==> src/rtl/uart_rx.sv <==
// 8N1 UART receiver.
// The 2-flop synchronised RXD line is sampled at mid-bit using a runtime-programmable
// bit period. One received byte is held for the register file, along with a valid level,
// a sticky overrun flag and a one-cycle framing-error pulse.
module uart_rx #(
    parameter int BAUD_RATE = 115200,
    parameter int CLK_FREQ  = 50000000
) (
    input  logic        clk,
    input  logic        rst_n,
    input  logic        wr_bit_period_i,
    input  logic [15:0] bit_period_i,
    input  logic        uart_rxd,
    input  logic        rd_i,
    output logic [7:0]  rx_data,
    output logic        rx_valid,
    output logic        rx_overrun,
    output logic        rx_frame_err,
    output logic        rx_busy
);

    localparam logic [15:0] DEFAULT_BIT_PERIOD = 16'((CLK_FREQ / BAUD_RATE) - 1);

    typedef enum logic [1:0] {
        IDLE  = 2'd0,
        START = 2'd1,
        DATA  = 2'd2,
        STOP  = 2'd3
    } state_t;

    logic        sync1_r;
    logic        sync2_r;
    logic        rxd_s;
    logic [15:0] bit_period_r;

    state_t      state_r;
    state_t      state_next_s;
    logic [15:0] counter_r;
    logic [15:0] counter_next_s;
    logic [2:0]  bit_index_r;
    logic [2:0]  bit_index_next_s;
    logic [7:0]  shreg_r;
    logic [7:0]  shreg_next_s;
    logic        sample_s;

    logic [7:0]  rx_data_r;
    logic [7:0]  data_next_s;
    logic        rx_valid_r;
    logic        valid_next_s;
    logic        rx_overrun_r;
    logic        overrun_next_s;
    logic        rx_frame_err_r;
    logic        frame_err_next_s;
    logic        rx_busy_r;

    assign rxd_s        = sync2_r;
    assign sample_s     = (counter_r == 16'd0);
    assign rx_data      = rx_data_r;
    assign rx_valid     = rx_valid_r;
    assign rx_overrun   = rx_overrun_r;
    assign rx_frame_err = rx_frame_err_r;
    assign rx_busy      = rx_busy_r;

    // Two-flop synchroniser; the chain idles high like the line itself.
    always_ff @(posedge clk) begin
        if (!rst_n) begin
            sync1_r <= 1'b1;
            sync2_r <= 1'b1;
        end else begin
            sync1_r <= uart_rxd;
            sync2_r <= sync1_r;
        end
    end

    // Bit-period register; a new value is only picked up at the next counter reload.
    always_ff @(posedge clk) begin
        if (!rst_n) begin
            bit_period_r <= DEFAULT_BIT_PERIOD;
        end else if (wr_bit_period_i) begin
            bit_period_r <= bit_period_i;
        end else begin
            bit_period_r <= bit_period_r;
        end
    end

    // Next-state and datapath decode: every non-IDLE state acts only when the counter hits zero.
    always_comb begin
        state_next_s     = state_r;
        counter_next_s   = counter_r;
        bit_index_next_s = bit_index_r;
        shreg_next_s     = shreg_r;
        data_next_s      = rx_data_r;
        valid_next_s     = rx_valid_r;
        overrun_next_s   = rx_overrun_r;
        frame_err_next_s = 1'b0;

        if (rd_i) begin
            valid_next_s   = 1'b0;
            overrun_next_s = 1'b0;
        end else begin
            valid_next_s   = rx_valid_r;
            overrun_next_s = rx_overrun_r;
        end

        if ((state_r != IDLE) && !sample_s) begin
            counter_next_s = counter_r - 16'd1;
        end else begin
            counter_next_s = counter_r;
        end

        case (state_r)
            IDLE: begin
                if (!rxd_s) begin
                    counter_next_s   = {1'b0, bit_period_r[15:1]};
                    bit_index_next_s = 3'd0;
                    state_next_s     = START;
                end else begin
                    state_next_s = IDLE;
                end
            end
            START: begin
                if (sample_s) begin
                    if (rxd_s) begin
                        state_next_s = IDLE;
                    end else begin
                        counter_next_s = bit_period_r;
                        state_next_s   = DATA;
                    end
                end else begin
                    state_next_s = START;
                end
            end
            DATA: begin
                if (sample_s) begin
                    shreg_next_s     = {rxd_s, shreg_r[7:1]};
                    bit_index_next_s = bit_index_r + 3'd1;
                    counter_next_s   = bit_period_r;
                    if (bit_index_r == 3'd7) begin
                        state_next_s = STOP;
                    end else begin
                        state_next_s = DATA;
                    end
                end else begin
                    state_next_s = DATA;
                end
            end
            STOP: begin
                if (sample_s) begin
                    state_next_s = IDLE;
                    if (rxd_s) begin
                        data_next_s  = shreg_r;
                        valid_next_s = 1'b1;
                        if (rx_valid_r && !rd_i) begin
                            overrun_next_s = 1'b1;
                        end else begin
                            overrun_next_s = rd_i ? 1'b0 : rx_overrun_r;
                        end
                    end else begin
                        frame_err_next_s = 1'b1;
                    end
                end else begin
                    state_next_s = STOP;
                end
            end
            default: begin
                state_next_s = IDLE;
            end
        endcase
    end

    // State, datapath and registered status outputs.
    always_ff @(posedge clk) begin
        if (!rst_n) begin
            state_r        <= IDLE;
            counter_r      <= 16'd0;
            bit_index_r    <= 3'd0;
            shreg_r        <= 8'd0;
            rx_data_r      <= 8'd0;
            rx_valid_r     <= 1'b0;
            rx_overrun_r   <= 1'b0;
            rx_frame_err_r <= 1'b0;
            rx_busy_r      <= 1'b0;
        end else begin
            state_r        <= state_next_s;
            counter_r      <= counter_next_s;
            bit_index_r    <= bit_index_next_s;
            shreg_r        <= shreg_next_s;
            rx_data_r      <= data_next_s;
            rx_valid_r     <= valid_next_s;
            rx_overrun_r   <= overrun_next_s;
            rx_frame_err_r <= frame_err_next_s;
            rx_busy_r      <= (state_next_s != IDLE);
        end
    end

endmodule
==> config.mk <==
export PLATFORM = asap7
export DESIGN_NAME = uart_rx
export DESIGN_NICKNAME = d
export VERILOG_FILES = /design/src/rtl/uart_rx.sv
export SDC_FILE = /design/constraint.sdc
export NUM_CORES = 1
export LEC_CHECK = 0
export BUFFER_PORTS_ARGS = -buffer_cell BUFx2_ASAP7_75t_R
export CAP_MARGIN = 5
export CORE_UTILIZATION = 53
export CORNER = BC
export DETAILED_ROUTE_END_ITERATION = 8
export PLACE_DENSITY = 0.78
export SKIP_LAST_GASP = 1
export SYNTH_ARGS = -nofsm -noshare
export SYNTH_HDL_FRONTEND = slang
export SYNTH_SLANG_ARGS = --single-unit
==> constraint.sdc <==
# times in ps, capacitances in fF
create_clock -name clk -period 225 [get_ports clk]
set_input_delay 33.75 -clock clk [delete_from_list [all_inputs] [get_ports clk]]
set_output_delay 33.75 -clock clk [all_outputs]
set_load 2 [all_outputs]
Word-level counts from Yosys, hierarchy flattened
Cells that the tools add are included.

Output and inout port bits: 12. Logic and storage cells: 59. Bits of input ports: 21. Bits in registers: 59.

Equality and inequality tests: 6. $add $sub $neg: 2. Reductions and logical operators: 13. Mux-type cells: 26.

Operators by type and width (count): 2-to-1 mux 16 bit (5); case mux 16 bit (3 select lines) (1); logical NOT 16 bit (1); subtractor 16 x 1 -> 16 bit, second input constant (1); 2-to-1 mux 1 bit (12); AND reduction 3 bit (3); 2-to-1 mux 2 bit (4); case mux 2 bit (4 select lines) (1); 2-to-1 mux 3 bit (2); case mux 3 bit (2 select lines) (1); nonzero test 2 bit (3); equality test 2 bit, second input constant (2); inequality test 2 bit, second input constant (2); adder 3 x 1 -> 3 bit, second input constant (1); equality test 3 bit, second input constant (1); equality test 2 x 1 -> 1 bit, second input constant (1); logical AND 1 bit (2); logical NOT 1 bit (2); logical NOT 2 bit (1); AND reduction 2 bit (1).

Longest topological paths before layout
Gate-level depths: netlist of the first run.

Depth in word-level cells: 7. Gate-level depth with buffers: 7. Mapped depth without buffers: 5.

Worst setup path after synthesis of the first run
OpenSTA, ideal clock, no wires.

Path kind: register to register. Start point: register counter_r[8]. End point: register counter_r[10]. Library setup time: 15.1 ps. Clock period less this slack: 219.2 ps. Stages on the path, launching flop included: 8. Arrival time: 204.1 ps. Setup slack: 5.8 ps. Data required time: 209.9 ps. Buffers on the path: 2. Path through: DFFHQNx1 AND5x2 AND4x2 BUFx6f OAI21x1 BUFx6f OAI22x1 AO22x2.

Word-level cells in the longest chain between the ends: 7. Elaborated cells between the ends (all ways): 10.

Ends and longest elaborated chain: start, declared (RTL line 38) `logic [15:0] counter_r;`; start signal, assigned (RTL line 185) `counter_r <= counter_next_s;`; branches (longest 6 deep; another with subtractor 16 x 1 -> 16 bit); case mux 16 bit (3 select lines) * (RTL line 111) `case (state_r)`.

Mark *: on every way between the ends. A chain may end at the register's enable or synchronous reset.

Final worst setup path of the first run
Start point: register counter_r[10]. End point: register counter_r[2].

Word-level cells in the longest chain between the ends: 7. Elaborated cells between the ends (all ways): 9.

Ends and longest elaborated chain: logical NOT 16 bit * (RTL line 57) `assign sample_s = (counter_r == 16'd0);`; logical NOT 1 bit (RTL line 105) `if ((state_r != IDLE) && !sample_s) begin`; logical AND 1 bit (RTL line 105); 2-to-1 mux 16 bit (RTL line 105); 2-to-1 mux 16 bit (RTL line 123) `if (rxd_s) begin`; 2-to-1 mux 16 bit (RTL line 122) `if (sample_s) begin`; case mux 16 bit (3 select lines) * (RTL line 111).

Mark *: on every way between the ends. The rest lies on a longest branch, timed or not.

==> impl_metrics.sql, run 1 <==
INSERT INTO impl_metrics (metric_group, metric, value, unit) VALUES
('worst_setup_path', 'worst-r2r-setup-slack', '12', 'ps'),
('routing', 'wirelength', '651', 'um'),
('synth', 'synth_sequential_area_ratio', '0.414', ''),
('routing', 'drt_pre_antenna_iters', '4', ''),
('layout', 'fin_nets', '369', ''),
('routing', 'routed_via_density', '6.62', ''),
('global_route', 'via_count_of_the_first_global_routing_pass', '2527', ''),
('worst_setup_path', 'worst_r2r_startpoint', 'counter_r[10]$_SDFF_PN0_', ''),
('sta', 'final-max-slew-violation-count', '0', ''),
('sta', 'rsz0062_at_grt', 'false', ''),
('floorplan', 'fp.dieArea', '118', 'sq um'),
('routing', 'antenna_violating_nets_post_route', '0', ''),
('routing', 'drt_first_iter_violations', '59', ''),
('worst_setup_path', 'worstRegToRegCells', '6', ''),
('routing', 'post_drt_wl_per_cell', '1.56', 'um'),
('sta', 'timing.fmax', '4690', 'MHz'),
('cts', 'cts_tree', 'done', ''),
('worst_setup_path', 'worst_setup_path_end_kind', 'flop', ''),
('hold_path', 'hp-class', 'input pin to flop', ''),
('synth', 'yosys_warnings', '1', ''),
('global_route', 'grt_first_pass_wirelength', '1100', 'um'),
('outcome', 'outcome', 'completed', ''),
('worst_setup_path', 'crit_family', 'simple AND/OR/NAND/NOR gates', ''),
('sta', 'setup_viol', '0', ''),
('floorplan', 'start_util', '0.546', ''),
('worst_setup_path', 'timing.critical_path.depth', '6', ''),
('worst_setup_path', 'worstSetupStartpoint', 'counter_r[10]$_SDFF_PN0_', ''),
('worst_setup_path', 'cp-start-kind', 'flop', ''),
('synth', 'number_of_register_bits_inferred_by_synthesis', '59', ''),
('synth', 'post_synth.cell_area_avg', '0.136', 'sq um'),
('worst_setup_path', 'worst_ep_required_time', '261', 'ps'),
('cts', 'ctsResizeCount', '0', ''),
('global_route', 'gr-usage-all-layers', '0.0705', ''),
('synth', 'post_synthesis_net_count', '327', ''),
('floorplan', 'floorplan.core_area', '76.0', 'sq um'),
('layout', 'final_design_area_no_fill', '47.3', 'sq um'),
('sta', 'slew_headroom', '0.768', ''),
('layout', 'post_route_cells_drive_above_1_share', '0.402', ''),
('cts', 'longest_clk_path_bufs', '2', ''),
('cts', 'cts_made_buffers', '9', ''),
('cts', 'clock_sink_count', '59', ''),
('layout', 'fill_cells', '369', ''),
('run', 'drv.max_cap_violation_count', '0', ''),
('cts', 'skew_pair_late_insertion_delay', '46', 'ps'),
('pwr', 'leakage', '30.3', 'nW'),
('cts', 'htreeDepth', '3', ''),
('placed_design', 'io_buffer_count', '32', ''),
('routing', 'm2Wirelength', '275', 'um'),
('floorplan', 'die_h', '10.9', 'um'),
('worst_setup_path', 'path_buf_inv', '1', ''),
('sta', 'fin_skew', '4.50', 'ps'),
('sta', 'period_minus_slack', '213', 'ps'),
('sta', 'min_period_over_period', '0.948', ''),
('sta', 'finalHoldViolCount', '0', ''),
('routing', 'wl_m3', '310', 'um'),
('worst_setup_path', 'arrival', '249', 'ps'),
('worst_setup_path', 'slowest_stage_cell_on_the_critical_path', 'DFFHQNx1_ASAP7_75t_R', ''),
('sta', 'worst_pin_slew', '74.1', 'ps'),
('placed_design', 'finalWeightedCongestion', '0.548', ''),
('cts', 'root_buffer', 'BUFx2_ASAP7_75t_R', ''),
('global_route', 'grt_start_max_net_pins', '39', ''),
('placed_design', 'place.detailed.hpwl', '464', 'um'),
('worst_setup_path', 'critical_path_max_stage_delay', '49', 'ps'),
('floorplan', 'top_level_ports', '33', ''),
('placed_design', 'placed_cell_area', '45.2', 'sq um'),
('worst_setup_path', 'endpoint', 'counter_r[2]$_SDFF_PN0_', ''),
('worst_setup_path', 'cp_cell_sequence', 'AND5x2 > AND4x2 > OAI21x1 > BUFx6f > OAI22x1 > AO32x1', ''),
('global_route', 'globalRoute.totalOverflow', '0', ''),
('routing', 'routed-via-count', '2761', ''),
('cts', 'clock_transition_at_path_regs', '24', 'ps'),
('floorplan', 'fp-row-count', '32', '');
[state kept, by name, summed over array words and instances, names as in the netlist, 2 cells and up]
signal and count:
bit_period_r 16, counter_r 16, rx_data 8, shreg_r 8, bit_index_r 3, state_r 2
[worst min-delay path by stage]
stage	endpoint	slack, ps	cells after the start
CTS	bit_period_r[13]$_SDFFE_PN0P_	5	2
finish	bit_period_r[13]$_SDFFE_PN0P_	5	2
global placement	rxd_s$_SDFF_PN1_	30	1
global route	bit_period_r[13]$_SDFFE_PN0P_	2	2
floorplan	rxd_s$_SDFF_PN1_	30	1
detailed placement	rxd_s$_SDFF_PN1_	31	1
[layer usage]
| metal | vias to the layer above | global-route usage | part of all wire |
|---|---|---|---|
| M1 | 1149 | - | - |
| M4 | 25 | 0.0267 | 0.071 |
| M5 | 0 | 0.0292 | 0.029 |
| M6 | 0 | 0 | 0 |
| M3 | 103 | 0.133 | 0.48 |
| M2 | 1484 | 0.157 | 0.42 |
| M7 | - | 0 | 0 |
[layout by cell type (no fill, tap or decap), types with 9 or more instances in the layout]
cell / netlist / routed
BUFx2_ASAP7_75t_R: 13 / 48
AND3x1_ASAP7_75t_R: 11 / 11
AND4x1_ASAP7_75t_R: 9 / 9
OA211x2_ASAP7_75t_R: 30 / 30
NAND2x1_ASAP7_75t_R: 41 / 41
DFFHQNx1_ASAP7_75t_R: 59 / 59
OAI22x1_ASAP7_75t_R: 15 / 15
BUFx3_ASAP7_75t_R: 3 / 11
AO22x2_ASAP7_75t_R: 9 / 9
INVx1_ASAP7_75t_R: 38 / 38
[area by class of cell]
| cell class | count | area [sq um] | area share |
|---|---|---|---|
| tap | 64 | 1.87 | 0.0395 |
| clock buffer | 14 | 1.43 | 0.0302 |
| timing repair buffer | 51 | 4.02 | 0.0851 |
| inverter | 38 | 1.66 | 0.0352 |
| multi-input combinational | 189 | 20.9 | 0.442 |
| clock inverter | 2 | 0.175 | 0.00370 |
| sequential | 59 | 17.2 | 0.364 |
[cells in the mapped netlist (all sizes together)]
library cell,n,area (sq um)
DFFHQN,59,17.2
AOI211,1,0.175
OA21,7,0.714
NAND2,43,3.88
OR3,5,0.437
XNOR2,8,1.28
AO32,2,0.233
AND4,10,1.04
OAI21,8,0.933
AND2,8,0.700
NOR3,1,0.160
AO22,12,1.71
AND3,11,0.962
XOR2,1,0.160
AND5,3,0.525
INV,38,1.66
OR2,7,0.612
NOR2,5,0.437
OA22,1,0.146
BUF,20,1.76
AOI21,3,0.350
OAI22,15,2.19
OR5,2,0.233
OA211,30,3.50
AO21,4,0.350
OR4,2,0.204
[metrics by stage]
stage | hold slack, ps | cells | setup WS [ps] | total power [mW] | util
global route | 2.45 | 417 | 6.37 | 0.903 | 0.622
floorplan | 30.4 | 306 | 5.78 | 0.582 | -
CTS | 4.79 | 417 | 13.4 | 0.887 | 0.622
global placement | 30.5 | 395 | 13.6 | 0.600 | 0.595
finish | 5.19 | 417 | 11.6 | 0.885 | 0.622
detailed placement | 30.7 | 395 | 10.8 | 0.602 | 0.595
[power breakdown]
part           switching [mW]  internal (mW)
combinational          0.0845         0.0738
sequential             0.0172          0.415
clock                   0.149          0.145
total                   0.251          0.634
[cells by family after synthesis]
logic type / count (synthesis) / share of synthesized area
compound gates: 83 / 0.248
xor+xnor: 9 / 0.0347
simple gates: 97 / 0.221
buf+inv: 58 / 0.0825
flops: 59 / 0.414
[timing repair]
action	4_1_cts	5_1_grt
setup endpoints to repair	0	0
setup buffers	0	0
hold buffers	6	0
endpoints found under the hold margin	6	0
(Power assumes the default switching activity.)
==> run 2: changes to the inputs <==
--- a/config.mk
+++ b/config.mk
@@ -7,6 +7,7 @@
 export LEC_CHECK = 0
 export BUFFER_PORTS_ARGS = -buffer_cell BUFx2_ASAP7_75t_R
 export CAP_MARGIN = 5
+export CORE_MARGIN = 3
 export CORE_UTILIZATION = 53
 export CORNER = BC
 export DETAILED_ROUTE_END_ITERATION = 8
==> run 2 against run 1 <==
  * First-iteration DRC count up 75%
  * Global-route usage shrank 3.1 points
  * Clock skew decreased by 1.1 ps
  * Total power is 5.5% lower
  * Via count shrank 1.6%
  * Die area grew 87%
  * Final area shrank 0.28%
  * Setup slack worse by 1.9 ps
  * Sequential cell count stayed put
==> impl_metrics.sql, run 2 (synthesis gave the netlist of run 1 again) <==
INSERT INTO impl_metrics (metric_group, metric, value, unit) VALUES
('floorplan', 'start_util', '0.564', ''),
('worst_setup_path', 'cp-start-kind', 'flop', ''),
('sta', 'fin_skew', '3.39', 'ps'),
('routing', 'wl_m3', '318', 'um'),
('layout', 'mostFrequentLayoutCell', 'DFFHQNx1_ASAP7_75t_R', ''),
('layout', 'largest_registers', 'bit_period_r x16, counter_r x16', ''),
('global_route', 'via_count_of_the_first_global_routing_pass', '2517', ''),
('floorplan', 'fp.dieArea', '221', 'sq um'),
('run', 'drv.max_cap_violation_count', '0', ''),
('sta', 'setup_viol', '0', ''),
('routing', 'routed-via-count', '2716', ''),
('worst_setup_path', 'worst_ep_required_time', '261', 'ps'),
('placed_design', 'place.detailed.hpwl', '541', 'um'),
('cts', 'htreeDepth', '3', ''),
('global_route', 'globalRoute.totalOverflow', '0', ''),
('layout', 'fin_nets', '372', ''),
('pwr', 'leakage', '30.3', 'nW'),
('floorplan', 'fp-row-count', '31', ''),
('floorplan', 'die_h', '14.9', 'um'),
('sta', 'final-max-slew-violation-count', '0', ''),
('hold_path', 'hp-class', 'input pin to flop', ''),
('pwr', 'design_power_total', '836', 'uW'),
('floorplan', 'floorplan_die_width', '14.9', 'um'),
('cts', 'clock_transition_at_path_regs', '21', 'ps'),
('global_route', 'gr-usage-all-layers', '0.0396', ''),
('worst_setup_path', 'arrival', '251', 'ps'),
('routing', 'post_drt_wl_per_cell', '1.70', 'um'),
('pwr', 'power_density', '17700', 'nW/um^2'),
('floorplan', 'top_level_ports', '33', ''),
('cts', 'cts_tree', 'done', ''),
('sta', 'timing.fmax', '4640', 'MHz'),
('worst_setup_path', 'worst_setup_path_end_kind', 'flop', ''),
('cts', 'root_buffer', 'BUFx2_ASAP7_75t_R', ''),
('cts', 'clock_sink_count', '59', ''),
('sta', 'min_period_over_period', '0.957', ''),
('routing', 'detailroute.wirelength.m4', '81', 'um'),
('floorplan', 'floorplan.core_area', '73.7', 'sq um'),
('sta', 'finalHoldViolCount', '0', ''),
('routing', 'wirelength', '708', 'um'),
('layout', 'post_route_cells_drive_above_1_share', '0.406', ''),
('worst_setup_path', 'worstPathMaxFanout', '14', ''),
('cts', 'ctsResizeCount', '0', ''),
('routing', 'post-route-drc-count', '0', ''),
('routing', 'drt_first_iter_violations', '103', ''),
('layout', 'mostFrequentLayoutCells', 'DFFHQNx1_ASAP7_75t_R (59), BUFx2_ASAP7_75t_R (48), NAND2x1_ASAP7_75t_R (41)', ''),
('cts', 'post-cts-setup-buffers', '0', ''),
('sta', 'worst_pin_slew', '83.1', 'ps'),
('cts', 'skew_pair_late_insertion_delay', '44', 'ps'),
('sta', 'rsz0062_at_grt', 'false', ''),
('placed_design', 'io_buffer_count', '32', ''),
('placed_design', 'finalWeightedCongestion', '0.551', ''),
('worst_setup_path', 'worstSetupPathType', 'flop to flop', ''),
('routing', 'antenna_violating_nets_post_route', '0', ''),
('layout', 'number_of_antenna_cells_inserted', '0', ''),
('cts', 'longest_clk_path_bufs', '2', ''),
('sta', 'period_minus_slack', '215', 'ps'),
('pwr', 'worst_ir_drop_vdd', '3.67', 'mV'),
('routing', 'drt_pre_antenna_iters', '4', ''),
('layout', 'area.growth.synth_to_final', '13.5', '%'),
('global_route', 'grt_start_max_net_pins', '34', ''),
('outcome', 'outcome', 'completed', ''),
('layout', 'fill_cells', '408', ''),
('global_route', 'grt_first_pass_wirelength', '1170', 'um'),
('routing', 'routed_via_density', '6.51', ''),
('sta', 'hold-worst-slack', '7.32', 'ps'),
('routing', 'm2Wirelength', '292', 'um'),
('sta', 'slew_headroom', '0.740', ''),
('cts', 'cts_made_buffers', '9', ''),
('sta', 'fin_setup_tns', '0', 'ps');
-- run 2: cell count changes in the layout (fill, tap and decap cells not counted) --
cell / previous run / this run
BUFx12_ASAP7_75t_R: 2 / 0
BUFx3_ASAP7_75t_R: 11 / 14
BUFx4f_ASAP7_75t_R: 2 / 4
INVx5_ASAP7_75t_R: 1 / 0
-- run 2: routing by layer --
| metal | track usage | vias up | part of all wire |
|---|---|---|---|
| M1 | - | 1154 | - |
| M2 | 0.0857 | 1425 | 0.41 |
| M3 | 0.0698 | 115 | 0.45 |
| M4 | 0.0274 | 22 | 0.11 |
| M5 | 0.0110 | 0 | 0.023 |
| M6 | 0 | 0 | 0 |
| M7 | 0 | - | 0 |
-- run 2: worst paths after layout --
kind / from / endpoint / slack [ps] / cells after the start
min: bit_period_i[10] / bit_period_r[10]$_SDFFE_PN0P_ / 7 / 2
min reg2reg: sync1_r$_SDFF_PN1_ / rxd_s$_SDFF_PN1_ / 31 / 1
max: counter_r[11]$_SDFF_PN0_ / counter_r[2]$_SDFF_PN0_ / 10 / 6
max reg2reg: counter_r[11]$_SDFF_PN0_ / counter_r[2]$_SDFF_PN0_ / 10 / 6
-- run 2: through the flow --
| stage | utilization | cells | area (sq um) | worst slack, ps |
|---|---|---|---|---|
| 6_report | 0.640 | 417 | 47.2 | 9.70 |
| 5_1_grt | 0.640 | 417 | 47.2 | 7.57 |
| 4_1_cts | 0.638 | 415 | 47.0 | 13.3 |
| 3_5_place_dp | 0.617 | 396 | 45.4 | 11.1 |
| 3_3_place_gp | 0.617 | 396 | 45.4 | 14.0 |
| 2_1_floorplan | - | 306 | 41.6 | 5.78 |
-- run 2: timing repair --
action,CTS,global route
hold endpoints to repair,4,2
setup endpoints to repair,0,0
hold buffers,4,2
-- run 2: final cells by class --
class | instances | area (sq um) | share of cell area
Sequential cell | 59 | 17.2 | 0.365
Multi-Input combinational cell | 189 | 20.9 | 0.444
Tap cell | 62 | 1.81 | 0.0383
Timing Repair Buffer | 54 | 4.29 | 0.0909
Clock inverter | 1 | 0.0729 | 0.00155
Clock buffer | 14 | 1.20 | 0.0254
Inverter | 38 | 1.66 | 0.0353
-- run 2: where the power goes --
group | internal, mW | switching (mW) | leakage [nW]
Clock | 0.103 | 0.137 | 0.832
Combinational | 0.0780 | 0.0857 | 20.0
Sequential | 0.415 | 0.0167 | 9.45
Total | 0.596 | 0.240 | 30.3
-- run 2: critical path, cell delays in order (launching register included) --
cell,delay (ps)
DFFHQNx1_ASAP7_75t_R,48
AND5x2_ASAP7_75t_R,40
AND4x2_ASAP7_75t_R,39
OAI21x1_ASAP7_75t_R,11
BUFx3_ASAP7_75t_R,26
OAI22x1_ASAP7_75t_R,15
AO32x1_ASAP7_75t_R,22
==> run 3: changes to the inputs <==
==> constraint.sdc (replaced) <==
# times in ps, capacitances in fF
create_clock -name clk -period 225 [get_ports clk]
set_input_delay 0 -clock clk [delete_from_list [all_inputs] [get_ports clk]]
set_output_delay 0 -clock clk [all_outputs]
set_load 2 [all_outputs]
==> run 3 against run 2 <==
  * Sequential cell count stayed put
  * Wire length is 20% higher
  * Sequential share of layout area is 2.9 points lower
  * Hold slack worse by 5.3 ps
  * Final area is 8.6% higher
  * First-iteration DRC count is 20% higher
  * Die area stayed put
  * Via count is 12% higher
  * Count of clock-buffer cells in the layout stayed put
  * Non-clock buffer count is 52 higher
  * Combinational power is 10% higher
  * Clock skew is 0.72 ps higher
  * Critical path type unchanged
  * Largest power group unchanged
  * Highest routed layer unchanged
==> impl_metrics.sql, run 3 (synthesis gave the netlist of run 1 again) <==
INSERT INTO impl_metrics (metric_group, metric, value, unit) VALUES
('routing', 'antenna_violating_nets_post_route', '0', ''),
('floorplan', 'die_h', '14.9', 'um'),
('outcome', 'outcome', 'completed', ''),
('worst_setup_path', 'timing.critical_path.depth', '7', ''),
('routing', 'drt_first_iter_violations', '124', ''),
('sta', 'min_period_over_period', '0.967', ''),
('cts', 'clock_transition_at_path_regs', '21', 'ps'),
('routing', 'post_drt_wl_per_cell', '1.81', 'um'),
('placed_design', 'io_buffer_count', '32', ''),
('worst_setup_path', 'worstRegToRegCells', '7', ''),
('routing', 'drt_pre_antenna_iters', '4', ''),
('hold_path', 'hp-class', 'input pin to flop', ''),
('cts', 'root_buffer', 'BUFx2_ASAP7_75t_R', ''),
('worst_setup_path', 'path_buf_inv', '2', ''),
('cts', 'skew_pair_late_insertion_delay', '45', 'ps'),
('global_route', 'gr-usage-all-layers', '0.0468', ''),
('cts', 'longest_clk_path_bufs', '2', ''),
('sta', 'final-max-slew-violation-count', '0', ''),
('cts', 'post-cts-setup-buffers', '0', ''),
('sta', 'fin_skew', '4.11', 'ps'),
('sta', 'slew_headroom', '0.760', ''),
('sta', 'finalWorstSetupSlack', '7.43', 'ps'),
('layout', 'number_of_antenna_cells_inserted', '0', ''),
('sta', 'setup_viol', '0', ''),
('layout', 'fin_nets', '424', ''),
('routing', 'wirelength', '847', 'um'),
('layout', 'post_route_cells_drive_above_1_share', '0.480', ''),
('worst_setup_path', 'cp_cell_sequence', 'AND5x2 > NAND2x2 > OR5x1 > BUFx3 > OAI21x1 > AND3x1 > BUFx2', ''),
('global_route', 'grt_first_pass_wirelength', '1340', 'um'),
('worst_setup_path', 'worst_ep_required_time', '263', 'ps'),
('pwr', 'power_density', '17900', 'nW/um^2'),
('cts', 'cts_tree', 'done', ''),
('sta', 'worst_pin_slew', '76.8', 'ps'),
('sta', 'finalHoldViolCount', '0', ''),
('worst_setup_path', 'crit_family', 'simple AND/OR/NAND/NOR gates', ''),
('floorplan', 'start_util', '0.564', ''),
('worst_setup_path', 'arrival', '255', 'ps'),
('floorplan', 'fp.dieArea', '221', 'sq um'),
('sta', 'rsz0062_at_grt', 'false', ''),
('routing', 'routed-via-count', '3050', ''),
('floorplan', 'top_level_ports', '33', ''),
('cts', 'ctsResizeCount', '0', ''),
('global_route', 'grt_start_max_net_pins', '33', ''),
('worst_setup_path', 'worstPathMaxFanout', '18', ''),
('cts', 'clock_sink_count', '59', ''),
('worst_setup_path', 'worst_setup_path_end_kind', 'flop', ''),
('routing', 'post-route-drc-count', '0', ''),
('layout', 'largest_registers', 'bit_period_r x16, counter_r x16', ''),
('layout', 'mostFrequentLayoutCell', 'BUFx2_ASAP7_75t_R', ''),
('cts', 'htreeDepth', '3', ''),
('pwr', 'leakage', '33.1', 'nW'),
('cts', 'cts_made_buffers', '9', ''),
('run', 'drv.max_cap_violation_count', '0', ''),
('worst_setup_path', 'critical_path_max_stage_delay', '47', 'ps'),
('global_route', 'via_count_of_the_first_global_routing_pass', '2823', ''),
('worst_setup_path', 'slowest_stage_cell_on_the_critical_path', 'DFFHQNx1_ASAP7_75t_R', ''),
('floorplan', 'fp-row-count', '31', ''),
('worst_setup_path', 'cp-start-kind', 'flop', ''),
('floorplan', 'floorplan_die_width', '14.9', 'um'),
('routing', 'routed_via_density', '6.52', ''),
('placed_design', 'finalWeightedCongestion', '0.565', ''),
('worst_setup_path', 'worstSetupPathType', 'flop to flop', ''),
('placed_design', 'dp_worst_setup_slack', '9.22', 'ps'),
('hold_path', 'timing.hold.worst_path_depth', '6', ''),
('global_route', 'globalRoute.totalOverflow', '0', ''),
('floorplan', 'floorplan.core_area', '73.7', 'sq um'),
('pwr', 'worst_ir_drop_vdd', '4.07', 'mV'),
('sta', 'timing.fmax', '4600', 'MHz'),
('cts', 'cts_hold_buf', '58', ''),
('placed_design', 'place.detailed.hpwl', '540', 'um'),
('sta', 'fin_setup_tns', '0', 'ps'),
('sta', 'period_minus_slack', '218', 'ps'),
('layout', 'mostFrequentLayoutCells', 'BUFx2_ASAP7_75t_R (99), DFFHQNx1_ASAP7_75t_R (59), NAND2x1_ASAP7_75t_R (41)', ''),
('layout', 'area.growth.synth_to_final', '23.2', '%');
-- run 3: cell type report --
class	count	area [sq um]
Fill cell	334	22.5
Multi-Input combinational cell	189	20.9
Sequential cell	59	17.2
Timing Repair Buffer	106	8.02
Tap cell	62	1.81
Inverter	38	1.66
Clock buffer	14	1.59
-- run 3: metal layers --
layer,track usage,up-vias,wire length (um)
M2,0.0929,1621,321
M4,0.0302,25,98
M3,0.0893,147,395
M6,0,0,0
M5,0.0163,0,31
M1,-,1257,-
M7,0,-,0
-- run 3: final timing paths --
kind | start | to | slack (ps)
worst max-delay path | counter_r[11]$_SDFF_PN0_ | rx_overrun$_SDFF_PN0_ | 7
worst min-delay path | bit_period_i[4] | bit_period_r[4]$_SDFFE_PN1P_ | 2
worst max register to register | counter_r[11]$_SDFF_PN0_ | rx_overrun$_SDFF_PN0_ | 7
worst min register to register | sync1_r$_SDFF_PN1_ | rxd_s$_SDFF_PN1_ | 31
-- run 3: power by group --
group / switching, mW / internal (mW)
registers: 0.0180 / 0.415
logic: 0.0906 / 0.0905
clock network: 0.139 / 0.163
total: 0.247 / 0.669
-- run 3: stage by stage --
stage	utilization	hold slack [ps]	area [sq um]	instances	power, mW
2_1_floorplan	-	2.15	41.6	306	0.582
3_3_place_gp	0.616	14.9	45.4	396	0.601
3_5_place_dp	0.616	15.3	45.4	396	0.602
4_1_cts	0.695	0.169	51.2	468	0.911
5_1_grt	0.695	0.169	51.2	468	0.938
6_report	0.695	2.04	51.2	468	0.916
-- run 3: worst reg2reg max path, delay by kind of cell (launching register included) --
kind	cells	stage delay (ps)
buffers and inverters	2	39
and+or+nand+nor	4	107
DFF	1	47
AOI/OAI and AO/OA	1	20
